File: src/rtl/vga_fb_arbiter.sv
// Frame-buffer arbiter: one single-port synchronous RAM shared between VGA scan-out
// reads (absolute priority during active video) and a pixel writer using the idle slots.
module vga_fb_arbiter #(
    parameter int unsigned DATA_W   = 8,
    parameter int unsigned ADDR_W   = 19,
    parameter int unsigned H_ACTIVE = 640,
    parameter int unsigned V_ACTIVE = 480
) (
    input  logic              vga_clk,
    input  logic              reset,
    input  logic [10:0]       next_pixel_h,
    input  logic [10:0]       next_pixel_v,
    input  logic              wr_req,
    input  logic [ADDR_W-1:0] wr_addr,
    input  logic [DATA_W-1:0] wr_data,
    output logic              wr_ack,
    output logic              wr_err,
    output logic [ADDR_W-1:0] mem_addr,
    output logic              mem_we,
    output logic [DATA_W-1:0] mem_wdata,
    input  logic [DATA_W-1:0] mem_rdata,
    output logic [DATA_W-1:0] pix_data,
    output logic              pix_valid
);
    localparam int unsigned COORD_W = 11;
    localparam logic [COORD_W-1:0] H_LIM     = COORD_W'(H_ACTIVE);
    localparam logic [COORD_W-1:0] V_LIM     = COORD_W'(V_ACTIVE);
    localparam logic [ADDR_W-1:0]  PIX_TOTAL = ADDR_W'(H_ACTIVE * V_ACTIVE);

    // State names the RAM action issued in the current cycle.
    typedef enum logic [1:0] {
        IDLE  = 2'd0,
        READ  = 2'd1,
        WRITE = 2'd2
    } state_e;

    state_e            state_q, state_d;
    logic [ADDR_W-1:0] disp_addr_q, disp_addr_d;
    logic [ADDR_W-1:0] mem_addr_q, mem_addr_d;
    logic              mem_we_q, mem_we_d;
    logic [DATA_W-1:0] mem_wdata_q, mem_wdata_d;
    logic              wr_ack_q, wr_ack_d;
    logic              wr_err_q, wr_err_d;
    logic              rd_v2_q, rd_v2_d;
    logic [DATA_W-1:0] pix_data_q, pix_data_d;
    logic              pix_valid_q, pix_valid_d;

    logic disp_slot_c;
    logic vblank_c;
    logic wr_in_range_c;

    assign disp_slot_c   = (next_pixel_h < H_LIM) && (next_pixel_v < V_LIM);
    assign vblank_c      = (next_pixel_v >= V_LIM);
    assign wr_in_range_c = (wr_addr < PIX_TOTAL);

    always_ff @(posedge vga_clk or posedge reset) begin
        if (reset) begin
            state_q     <= IDLE;
            disp_addr_q <= '0;
            mem_addr_q  <= '0;
            mem_we_q    <= 1'b0;
            mem_wdata_q <= '0;
            wr_ack_q    <= 1'b0;
            wr_err_q    <= 1'b0;
            rd_v2_q     <= 1'b0;
            pix_data_q  <= '0;
            pix_valid_q <= 1'b0;
        end else begin
            state_q     <= state_d;
            disp_addr_q <= disp_addr_d;
            mem_addr_q  <= mem_addr_d;
            mem_we_q    <= mem_we_d;
            mem_wdata_q <= mem_wdata_d;
            wr_ack_q    <= wr_ack_d;
            wr_err_q    <= wr_err_d;
            rd_v2_q     <= rd_v2_d;
            pix_data_q  <= pix_data_d;
            pix_valid_q <= pix_valid_d;
        end
    end

    always_comb begin
        state_d     = IDLE;
        disp_addr_d = disp_addr_q;
        mem_addr_d  = mem_addr_q;
        mem_we_d    = 1'b0;
        mem_wdata_d = mem_wdata_q;
        wr_ack_d    = 1'b0;
        wr_err_d    = 1'b0;

        if (disp_slot_c) begin
            state_d    = READ;
            mem_addr_d = disp_addr_q;
        end else if (wr_req) begin
            // Out-of-range writes are acknowledged but never reach the RAM.
            state_d     = WRITE;
            mem_addr_d  = wr_addr;
            mem_wdata_d = wr_data;
            wr_ack_d    = 1'b1;
            mem_we_d    = wr_in_range_c;
            wr_err_d    = !wr_in_range_c;
        end

        // Raster-order counter replaces v*H_ACTIVE+h.
        if (vblank_c) begin
            disp_addr_d = '0;
        end else if (disp_slot_c) begin
            disp_addr_d = disp_addr_q + ADDR_W'(1);
        end

        // READ in state_q means the address is at the RAM; data returns next cycle.
        rd_v2_d     = (state_q == READ);
        pix_valid_d = rd_v2_q;
        pix_data_d  = rd_v2_q ? mem_rdata : '0;
    end

    assign wr_ack    = wr_ack_q;
    assign wr_err    = wr_err_q;
    assign mem_addr  = mem_addr_q;
    assign mem_we    = mem_we_q;
    assign mem_wdata = mem_wdata_q;
    assign pix_data  = pix_data_q;
    assign pix_valid = pix_valid_q;

endmodule

File: config.mk
export PLATFORM = asap7
export DESIGN_NAME = vga_fb_arbiter
export DESIGN_NICKNAME = d
export VERILOG_FILES = /design/src/rtl/vga_fb_arbiter.sv
export SDC_FILE = /design/constraint.sdc
export NUM_CORES = 1
export LEC_CHECK = 0
export ABC_CLOCK_PERIOD_IN_PS = 510
export BUFFER_PORTS_ARGS = -buffer_cell BUFx4_ASAP7_75t_R
export CORE_UTILIZATION = 54
export CORNER = WC
export CTS_BUF_LIST = BUFx8_ASAP7_75t_R
export DETAILED_ROUTE_END_ITERATION = 6
export PLACE_DENSITY_LB_ADDON = 0.08
export SLEW_MARGIN = 15
export SYNTH_ARGS = -nofsm -noshare
export SYNTH_HDL_FRONTEND = slang
export SYNTH_SLANG_ARGS = --single-unit
File: constraint.sdc
# times in ps, capacitances in fF
create_clock -name vga_clk -period 510 [get_ports vga_clk]
set_input_delay 76.5 -clock vga_clk [delete_from_list [all_inputs] [get_ports vga_clk]]
set_output_delay 76.5 -clock vga_clk [all_outputs]
set_load 2 [all_outputs]
==> summary.txt, run 1 <==
Route
  – Drt wl/cell: 1.58 µm
  – WL M2: roughly 270 µm
  – First-pass detailed-route iteration total: 4
  – Vias/cell: between 5 and 6
  – Vias: about 3000
  – DRT iter0 DRCs: 92
  – M3 wire length: between 300 and 400 µm
  – Routed M4 length: 96 µm
  – Routed WL: 784 µm
  – Max Used Layer: M5
  – Residual DRC count: 0
  – Routed Antenna Nets: 0

Synth
  – Yosys top cell area share: 54.8%
  – Synthesized area: 41.5 µm²
  – Mapped Avg Cell Area: 0.154 µm²
  – Biggest area consumer among synthesized cells: DFFASRHQNx1
  – Synthesized instance count: 270
  – Post-synth ARST share: 100%
  – Top cells by area, synth: DFFASRHQNx1 (55%), OA211x2 (6.2%), AOI21x1 (5.6%)
  – Synth cell types: 25
  – Sequential area share after synthesis: 54.8%
  – #FFs+latches synth: 60
  – Synth Flop Type: DFFASRHQNx1
  – YS warnings: 1

Pwr
  – Pwr/cell area: 4040 nW/µm²
  – Reg power frac: about 37%
  – LEAKAGE: approximately 590 nW
  – Total power: 0.231 mW
  – Clock power frac: between 40% and 50%
  – VDD IR max: 1.49 mV
  – Switch share: around 28%
  – Int Power: 0.165 mW
  – Psw: 0.0657 mW
  – Combinational power share: a little over a fifth

Final layout
  – Area added between synthesis and finish: 37.9%
  – Non-Filler Instances: 495
  – Final #Nets: 486
  – Layout cell share with drive strength beyond 1: approximately two fifths
  – N_diodes: 0

Clock network
  – Postcts setup bufs: 0
  – Clock sinks: 60
  – Clock root buffer: BUFx8
  – Clock slew at reported path FFs: 21 ps
  – CTS tree: done
  – CTS H-tree lvls: 3
  – Num CTS Buffers: 9
  – Clock buffer depth: 2
  – Clock latency on the worst-skew pair: 72 ps
  – CTS Hold Bufs: 0
  – Post-CTS Resized: 0

Placement
  – DP Wirelength: a little under 600 µm
  – Placed insts: 477
  – I/O Buffers: between 80 and 90
  – GPL Wtd Cong: just under 0.5

STA
  – Endpoints failing setup: 0
  – Fmax achieved: 2220 MHz
  – Skew final: 3.44 ps
  – Fin Hold WS: 26.0 ps
  – Max Slew Vio Count: 0
  – Slew headroom: 41.1%
  – Final TNS setup: 0 ps
  – Final Hold Viols: 0
  – Final min period: 451 ps
  – RSZ-0062 raised after global routing: false
  – Worst Tran Pin Value: 188 ps
  – Tcrit/Tclk final: around 90%

Hold path
  – Hold crit path type: input pin to register
  – Hold Path Stages: 2

Die
  – Initial Utilization: about 55%
  – Row cnt: 32
  – Core Region: 75.1 µm²
  – Die area: 116 µm²
  – I/O pin cnt: 99
  – Die Y: roughly 11 µm
  – Die Width: approximately 11 µm

Worst setup path
  – Worst setup EP type: register
  – Req. time, crit path: between 500 and 600 ps
  – Worst setup SP type: register
  – Critical path cell sequence: OR4x1 -> OR5x1 -> OR3x2 -> XOR2x2 -> AND2x2
  – Arr. time, crit path: 495 ps
  – Worst Setup Path Type: register to register
  – FF-to-FF path depth: 5
  – Crit path max-delay cell type: DFFASRHQNx1
  – CP max stage delay: 114 ps
  – Crit Path Max Fanout: 6

Run
  – MaxCap Viol Count: 0

Global routing
  – Vias in the first global route: 2821
  – Largest net degree at the start of global routing: 61
  – Grt ovf: 0
  – First-pass GRT wire length: 1290 µm
  – GRT Total Usage: between 8 and 9%

Outcome
  – Status: completed
[layout make-up]
type / instances / area [µm²]
Sequential cell: 60 / 22.7
Tie cell: 60 / 2.62
Inverter: 43 / 1.91
Clock inverter: 6 / 0.379
Fill cell: 383 / 17.9
Tap cell: 64 / 1.87
Clock buffer: 10 / 1.75
Timing Repair Buffer: 101 / 10.4
Multi-Input combinational cell: 151 / 15.5
[per-layer routing]
| metal | vias up | global-route usage [%] |
|---|---|---|
| M7 | - | 0 |
| M6 | 0 | 0 |
| M5 | 0 | 3.39 |
| M4 | 51 | 3.41 |
| M3 | 200 | 16.9 |
| M2 | 1568 | 19.9 |
| M1 | 1136 | - |
[registers in the layout, indices dropped and copies added, names as in the netlist]
signal and flops:
wr_err 1, state_q 2, mem_wdata 8, mem_addr 19
pix_data 8, pix_valid_d 1, disp_addr_q 19, mem_we 1
pix_valid 1
[worst max-delay path, delay by kind of cell, from the launching register on]
kind / cells / cell delay, ps
flops: 1 / 114
simple gates: 4 / 250
xor+xnor: 1 / 58
[logic make-up (layout without fill, tap and decap cells)]
family	after synthesis	count (layout)	share of synthesized area, %
flops	60	60	54.8
simple gates	75	75	16.4
compound gates	70	70	18.7
xor+xnor	6	6	2.32
buf+inv	58	160	7.70
other cells	1	60	0.105
[metrics by stage]
| step | utilization (%) | setup WS, ps | area (µm²) |
|---|---|---|---|
| 2_1_floorplan | - | 58.0 | 44.1 |
| 3_3_place_gp | 72.6 | 41.4 | 54.5 |
| 3_5_place_dp | 72.6 | 38.1 | 54.5 |
| 4_1_cts | 75.4 | 59.1 | 56.6 |
| 5_1_grt | 76.1 | 51.9 | 57.2 |
| 6_report | 76.1 | 58.6 | 57.2 |
[power groups by stage]
stage               logic (mW)  registers (mW)  clock network (mW)
finish                  0.0509          0.0853              0.0948
global route            0.0537          0.0857              0.0988
CTS                     0.0501          0.0853              0.0953
detailed placement      0.0499          0.0869                   0
global placement        0.0496          0.0868                   0
floorplan               0.0284          0.0868                   0
[Yosys cell counts (7+ instances only)]
| master | instances |
|---|---|
| AO21x1 | 10 |
| OAI21x1 | 9 |
| BUFx2 | 8 |
| NAND2x1 | 24 |
| INVx1 | 43 |
| AND3x1 | 10 |
| OA211x2 | 22 |
| DFFASRHQNx1 | 60 |
| AOI21x1 | 20 |
| OR3x1 | 9 |
| OA21x2 | 9 |
| AND2x2 | 14 |
| OR2x2 | 7 |
[cell usage in the layout (no fill, tap or decap), drive strengths merged]
cell type  instances
AND2              14
AND3              11
AND4               1
AO21              10
AOI21             20
BUF              111
DFFASRHQN         60
INV               49
NAND2             24
NOR2               1
NOR3               1
OA21               9
OA211             22
OAI21              9
OR2                7
OR3               10
OR4                4
OR5                2
TIEHI             60
XOR2               6
[path summary, 6_finish.rpt]
| kind | start | to | slack, ps |
|---|---|---|---|
| setup / recovery | disp_addr_q[12] | disp_addr_q[16] | 59 |
| max in group asynchronous | reset | disp_addr_q[9] | 333 |
| hold reg to reg | state_q[0] | pix_valid_d | 75 |
| hold / removal | wr_addr[18] | mem_we | 26 |
| min in group asynchronous | reset | pix_data[0] | 32 |
| setup reg to reg | disp_addr_q[12] | disp_addr_q[16] | 59 |
(Power assumes the default switching activity.)
==> inputs of run 2 (changes only) <==
--- a/config.mk
+++ b/config.mk
@@ -6,13 +6,15 @@
 export NUM_CORES = 1
 export LEC_CHECK = 0
 export ABC_CLOCK_PERIOD_IN_PS = 510
-export BUFFER_PORTS_ARGS = -buffer_cell BUFx4_ASAP7_75t_R
-export CORE_UTILIZATION = 54
+export CAP_MARGIN = 10
+export CORE_UTILIZATION = 55
 export CORNER = WC
 export CTS_BUF_LIST = BUFx8_ASAP7_75t_R
 export DETAILED_ROUTE_END_ITERATION = 6
+export DONT_BUFFER_PORTS = 1
 export PLACE_DENSITY_LB_ADDON = 0.08
 export SLEW_MARGIN = 15
 export SYNTH_ARGS = -nofsm -noshare
 export SYNTH_HDL_FRONTEND = slang
 export SYNTH_SLANG_ARGS = --single-unit
+export TNS_END_PERCENT = 30
==> run 2 against run 1 <==
Against the previous run: register-to-register slack better by 5 ps; flip-flop and latch count unchanged; clock power down 3.6%; final cell count decreased by 17%; combinational power decreased by 41%; die area fell by 1.5%; global-route usage down 0.91 points; critical endpoint unchanged; clock skew grew 0.40 ps; utilization shrank 9.4 points; critical path depth stayed put; via count is 12% lower; first-iteration DRC count fell by 6.5%.
==> summary.txt, run 2 (synthesis gave the netlist of run 1 again) <==
Outcome
  – Status: completed

Placement
  – Pre-CTS WS: 56.2 ps
  – GPL Wtd Cong: between 0.5 and 0.6
  – DP Wirelength: 522 µm
  – I/O Buffers: 0
  – Dpl cell area: 45.6 µm²
  – Placed insts: 389

Die
  – I/O pin cnt: 99
  – Die area: between 100 and 150 µm²
  – Row cnt: 31
  – Initial Utilization: 57.4%
  – Die Width: 10.7 µm
  – Core Region: 72.3 µm²
  – Die Y: between 10 and 15 µm

Global routing
  – First-pass GRT wire length: 1120 µm
  – GRT Total Usage: under 10%
  – Grt ovf: 0
  – Routing usage on M2: 16.7%
  – Vias in the first global route: 2476
  – M4 Track Usage GR: 3.10%
  – M3 Use GR: 14.3%
  – Largest net degree at the start of global routing: a little over 60
  – Global routing's busiest layer: M2

Final layout
  – Area added between synthesis and finish: 16.3%
  – Layout cell share with drive strength beyond 1: 25.9%
  – Fillers: 390
  – Non-Filler Instances: 409
  – Most frequent cells in the layout: DFFASRHQNx1 (60), TIEHIx1 (60), INVx1 (46)
  – Final #Nets: 402
  – N_diodes: 0
  – Finished Cell Area: 48.3 µm²
  – Layout Utilization: 66.7%

Route
  – Routed Antenna Nets: 0
  – Drt wl/cell: about 1.7 µm
  – Vias/cell: 6.36
  – DRT iter0 DRCs: 86
  – First-pass detailed-route iteration total: 3
  – Vias: about 2600
  – Routed WL: ~710 µm
  – Residual DRC count: 0

Clock network
  – Clock sinks: 60
  – CTS tree: done
  – CTS H-tree lvls: 3
  – Clock slew at reported path FFs: about 21 ps
  – Clock buffer depth: 2
  – Clock root buffer: BUFx8
  – Postcts setup bufs: 0
  – Clock latency on the worst-skew pair: 73 ps
  – Num CTS Buffers: 9

Hold path
  – Hold Path Stages: 1
  – Hold crit path type: input pin to register

Pwr
  – Pwr/cell area: 4290 nW/µm²
  – LEAKAGE: 419 nW
  – Total power: 0.207 mW
  – VDD IR max: 1.59 mV

STA
  – Skew final: between 3 and 4 ps
  – Fin Hold WS: 3.97 ps
  – Tcrit/Tclk final: 87.6%
  – Final TNS setup: 0 ps
  – Slew headroom: 41.6%
  – RSZ-0062 raised after global routing: false
  – Max Slew Vio Count: 0
  – Final Hold Viols: 0
  – Fmax achieved: 2240 MHz
  – Worst Tran Pin Value: 187 ps
  – Final min period: 447 ps
  – Worst Slack Setup Final: between 60 and 70 ps
  – Endpoints failing setup: 0

Worst setup path
  – Worst setup EP type: register
  – Req. time, crit path: ~550 ps
  – Arr. time, crit path: 490 ps
  – Reg2reg setup slack: roughly 63 ps
  – Crit Path Max Fanout: 6
  – Worst Setup Path Type: register to register
  – Worst setup SP type: register
  – FF-to-FF path depth: 5

Run
  – MaxCap Viol Count: 0
## run 2: changes by cell type in the layout (fill, tap and decap cells not counted), sizes merged
cell	delta
BUF	-84
## run 2: critical path, stage by stage, from the launching register on
cell and delay [ps]:
DFFASRHQNx1 109, OR4x1 61, OR5x1 86, OR3x2 75, XOR2x2 58, AND2x2 28
## run 2: layout make-up
type                    count  area, µm²  share of cell area, %
tie cells                  60       2.62                   5.44
well taps                  62       1.81                   3.75
clock inverters             6      0.292                  0.604
repair buffers             17       1.63                   3.38
clock buffers              10       1.75                   3.63
inverters                  43       1.91                   3.96
flip-flops and latches     60       22.7                   47.1
multi-input cells         151       15.5                   32.1
## run 2: final timing paths
check | from | end
setup / recovery | disp_addr_q[12] | disp_addr_q[16]
hold / removal | mem_rdata[0] | pix_data[0]
hold reg to reg | state_q[0] | pix_valid_d
max in group asynchronous | reset | disp_addr_q[12]
min in group asynchronous | reset | pix_data[5]
setup reg to reg | disp_addr_q[12] | disp_addr_q[16]
## run 2: report_power, final
part / internal, mW / leakage [nW] / switching, mW
registers: 0.0825 / 128 / 0.00276
logic: 0.0119 / 256 / 0.0181
clock network: 0.0537 / 35.8 / 0.0377
## run 2: per-layer routing
| metal | part of all wire [%] | wire [µm] |
|---|---|---|
| M4 | 13 | 89 |
| M5 | 9.2 | 65 |
| M2 | 34 | 242 |
| M6 | 0 | 0 |
| M3 | 44 | 307 |
| M7 | 0 | 0 |
## run 2: repair_timing
| action | 4_1_cts | 5_1_grt |
|---|---|---|
| gates resized for setup | 0 | 0 |
| endpoints found under the hold margin | 2 | 20 |
| hold buffers | 1 | 1 |
==> inputs of run 3 (changes only) <==
--- a/config.mk
+++ b/config.mk
@@ -7,13 +7,13 @@
 export LEC_CHECK = 0
 export ABC_CLOCK_PERIOD_IN_PS = 510
 export CAP_MARGIN = 10
+export CORE_MARGIN = 1.2
 export CORE_UTILIZATION = 55
 export CORNER = WC
 export CTS_BUF_LIST = BUFx8_ASAP7_75t_R
 export DETAILED_ROUTE_END_ITERATION = 6
 export DONT_BUFFER_PORTS = 1
 export PLACE_DENSITY_LB_ADDON = 0.08
-export SLEW_MARGIN = 15
 export SYNTH_ARGS = -nofsm -noshare
 export SYNTH_HDL_FRONTEND = slang
 export SYNTH_SLANG_ARGS = --single-unit
==> run 3 against run 2 <==
Against the previous run: fmax down 1.1%; clock-buffer cell count rose by 2; critical path depth stayed put; design area fell by 0.33%; worst hold slack improved by 0.29 ps; die area is 7.6% higher; clock skew is 0.23 ps lower; sequential power barely moved; critical endpoint unchanged; largest cell class unchanged.
==> summary.txt, run 3 (synthesis gave the netlist of run 1 again) <==
Outcome
  – Status: completed

Final layout
  – Finished Cell Area: 48.1 µm²
  – Area added between synthesis and finish: 16.0%
  – Area of the multi-input gates: 15.5 µm²
  – N_diodes: 0
  – Final #Nets: roughly 400
  – Storage cell area: 22.7 µm²
  – Most frequent cells in the layout: DFFASRHQNx1 (60), TIEHIx1 (60), INVx1 (42)
  – Layout Utilization: 66.5%
  – Fillers: 380
  – Layout cell share with drive strength beyond 1: 26.7%

Worst setup path
  – Critical path's top delay family: simple AND/OR/NAND/NOR gates
  – CP max stage delay: around 110 ps
  – FF-to-FF path depth: 5
  – Levels on crit path: 5
  – Crit path max-delay cell type: DFFASRHQNx1
  – Critical path cell sequence: OR4x1 -> OR5x1 -> OR3x2 -> XOR2x2 -> AND2x2
  – Worst Path Buf+Inv: 0
  – Worst setup SP type: register
  – Worst setup EP type: register
  – Worst Setup Path Type: register to register
  – Arr. time, crit path: 497 ps
  – Req. time, crit path: 556 ps
  – Crit Path Max Fanout: 6

Global routing
  – Largest net degree at the start of global routing: between 50 and 60
  – Vias in the first global route: ~2600
  – Grt ovf: 0
  – First-pass GRT wire length: 1220 µm
  – GRT Total Usage: 7.81%

Route
  – Vias/cell: 6.55
  – Vias: 2666
  – First-pass detailed-route iteration total: 4
  – Routed Antenna Nets: 0
  – DRT iter0 DRCs: 81
  – Residual DRC count: 0
  – Drt wl/cell: about 1.9 µm
  – Routed WL: 759 µm

Die
  – Die Width: 11.1 µm
  – Row cnt: 31
  – Initial Utilization: a little under three fifths
  – Die area: 123 µm²
  – Core Region: 72.3 µm²
  – Die Y: 11.1 µm
  – I/O pin cnt: 99

STA
  – Skew final: 3.61 ps
  – Endpoints failing setup: 0
  – Max Slew Vio Count: 0
  – Final TNS setup: 0 ps
  – Worst Tran Pin Value: ~230 ps
  – Tcrit/Tclk final: 88.5%
  – Final Hold Viols: 0
  – Slew headroom: 27.1%
  – Final min period: around 450 ps
  – Fmax achieved: roughly 2200 MHz
  – RSZ-0062 raised after global routing: false

Run
  – MaxCap Viol Count: 0

Clock network
  – Num CTS Buffers: 9
  – Post-CTS Resized: 0
  – Clock buffer depth: 2
  – Clock root buffer: BUFx8
  – Clock slew at reported path FFs: around 21 ps
  – Clock latency on the worst-skew pair: 73 ps
  – Clock sinks: 60
  – CTS tree: done
  – CTS H-tree lvls: 3

Pwr
  – LEAKAGE: roughly 420 nW
  – VDD IR max: 1.49 mV
  – Switch share: 27.9%
  – Psw: 0.0613 mW
  – Total power: 0.219 mW
  – Combinational power share: 13.4%
  – Clock power frac: 47.6%
  – Reg power frac: 38.9%
  – Pwr/cell area: 4560 nW/µm²
  – Int Power: 0.158 mW

Placement
  – DP Wirelength: 565 µm
  – GPL Wtd Cong: 0.528
  – Dpl cell area: 45.7 µm²
  – I/O Buffers: 0

Hold path
  – Hold Path Stages: 1
  – Hold crit path type: input pin to register
[run 3: cell count changes in the layout (fill, tap and decap cells not counted), sizes merged]
cell	previous run	this run
INV	49	46
BUF	27	28
[run 3: power groups by stage]
stage | Combinational (mW) | Clock [mW] | Sequential [mW]
after global placement | 0.0293 | 0 | 0.0869
after CTS | 0.0297 | 0.105 | 0.0855
after floorplan | 0.0284 | 0 | 0.0868
final | 0.0295 | 0.105 | 0.0855
after detailed placement | 0.0294 | 0 | 0.0871
after global routing | 0.0315 | 0.109 | 0.0859
[run 3: cell type report]
type                       count  area share [%]
multi-input combinational    151            32.2
tie                           60            5.46
clock inverter                 3           0.515
inverter                      43            3.97
tap                           62            3.76
clock buffer                  12            4.36
sequential                    60            47.3
timing repair buffer          16            2.42
[run 3: metrics by stage]
stage / cells / hold slack (ps) / setup WS, ps
after global placement: 391 / 69.4 / 51.3
after floorplan: 329 / 68.9 / 58.0
final: 407 / 4.26 / 58.4
after CTS: 407 / 3.79 / 57.4
after global routing: 407 / 0.650 / 46.4
after detailed placement: 391 / 69.7 / 49.2
[run 3: timing repair]
item,CTS,global route
hold endpoints to repair,2,0
hold buffers,1,0
setup buffers,0,0
[run 3: worst paths after layout]
| path | start | end | slack, ps |
|---|---|---|---|
| worst max-delay path | disp_addr_q[12] | disp_addr_q[16] | 58 |
| worst max register to register | disp_addr_q[12] | disp_addr_q[16] | 58 |
| worst min register to register | state_q[0] | pix_valid_d | 77 |
| min in group asynchronous | reset | pix_valid | 33 |
| max in group asynchronous | reset | pix_data[4] | 342 |
| worst min-delay path | mem_rdata[0] | pix_data[0] | 4 |
[run 3: metal layers]
metal	wire, µm	track usage, %
M7	0	0
M6	0	0
M5	57	4.30
M4	96	2.58
M3	332	13.7
M2	273	18.3
[run 3: worst reg2reg max path: stages, from the launching register on]
cell and delay [ps]:
DFFASRHQNx1 114, OR4x1 64, OR5x1 85, OR3x2 76, XOR2x2 58, AND2x2 28
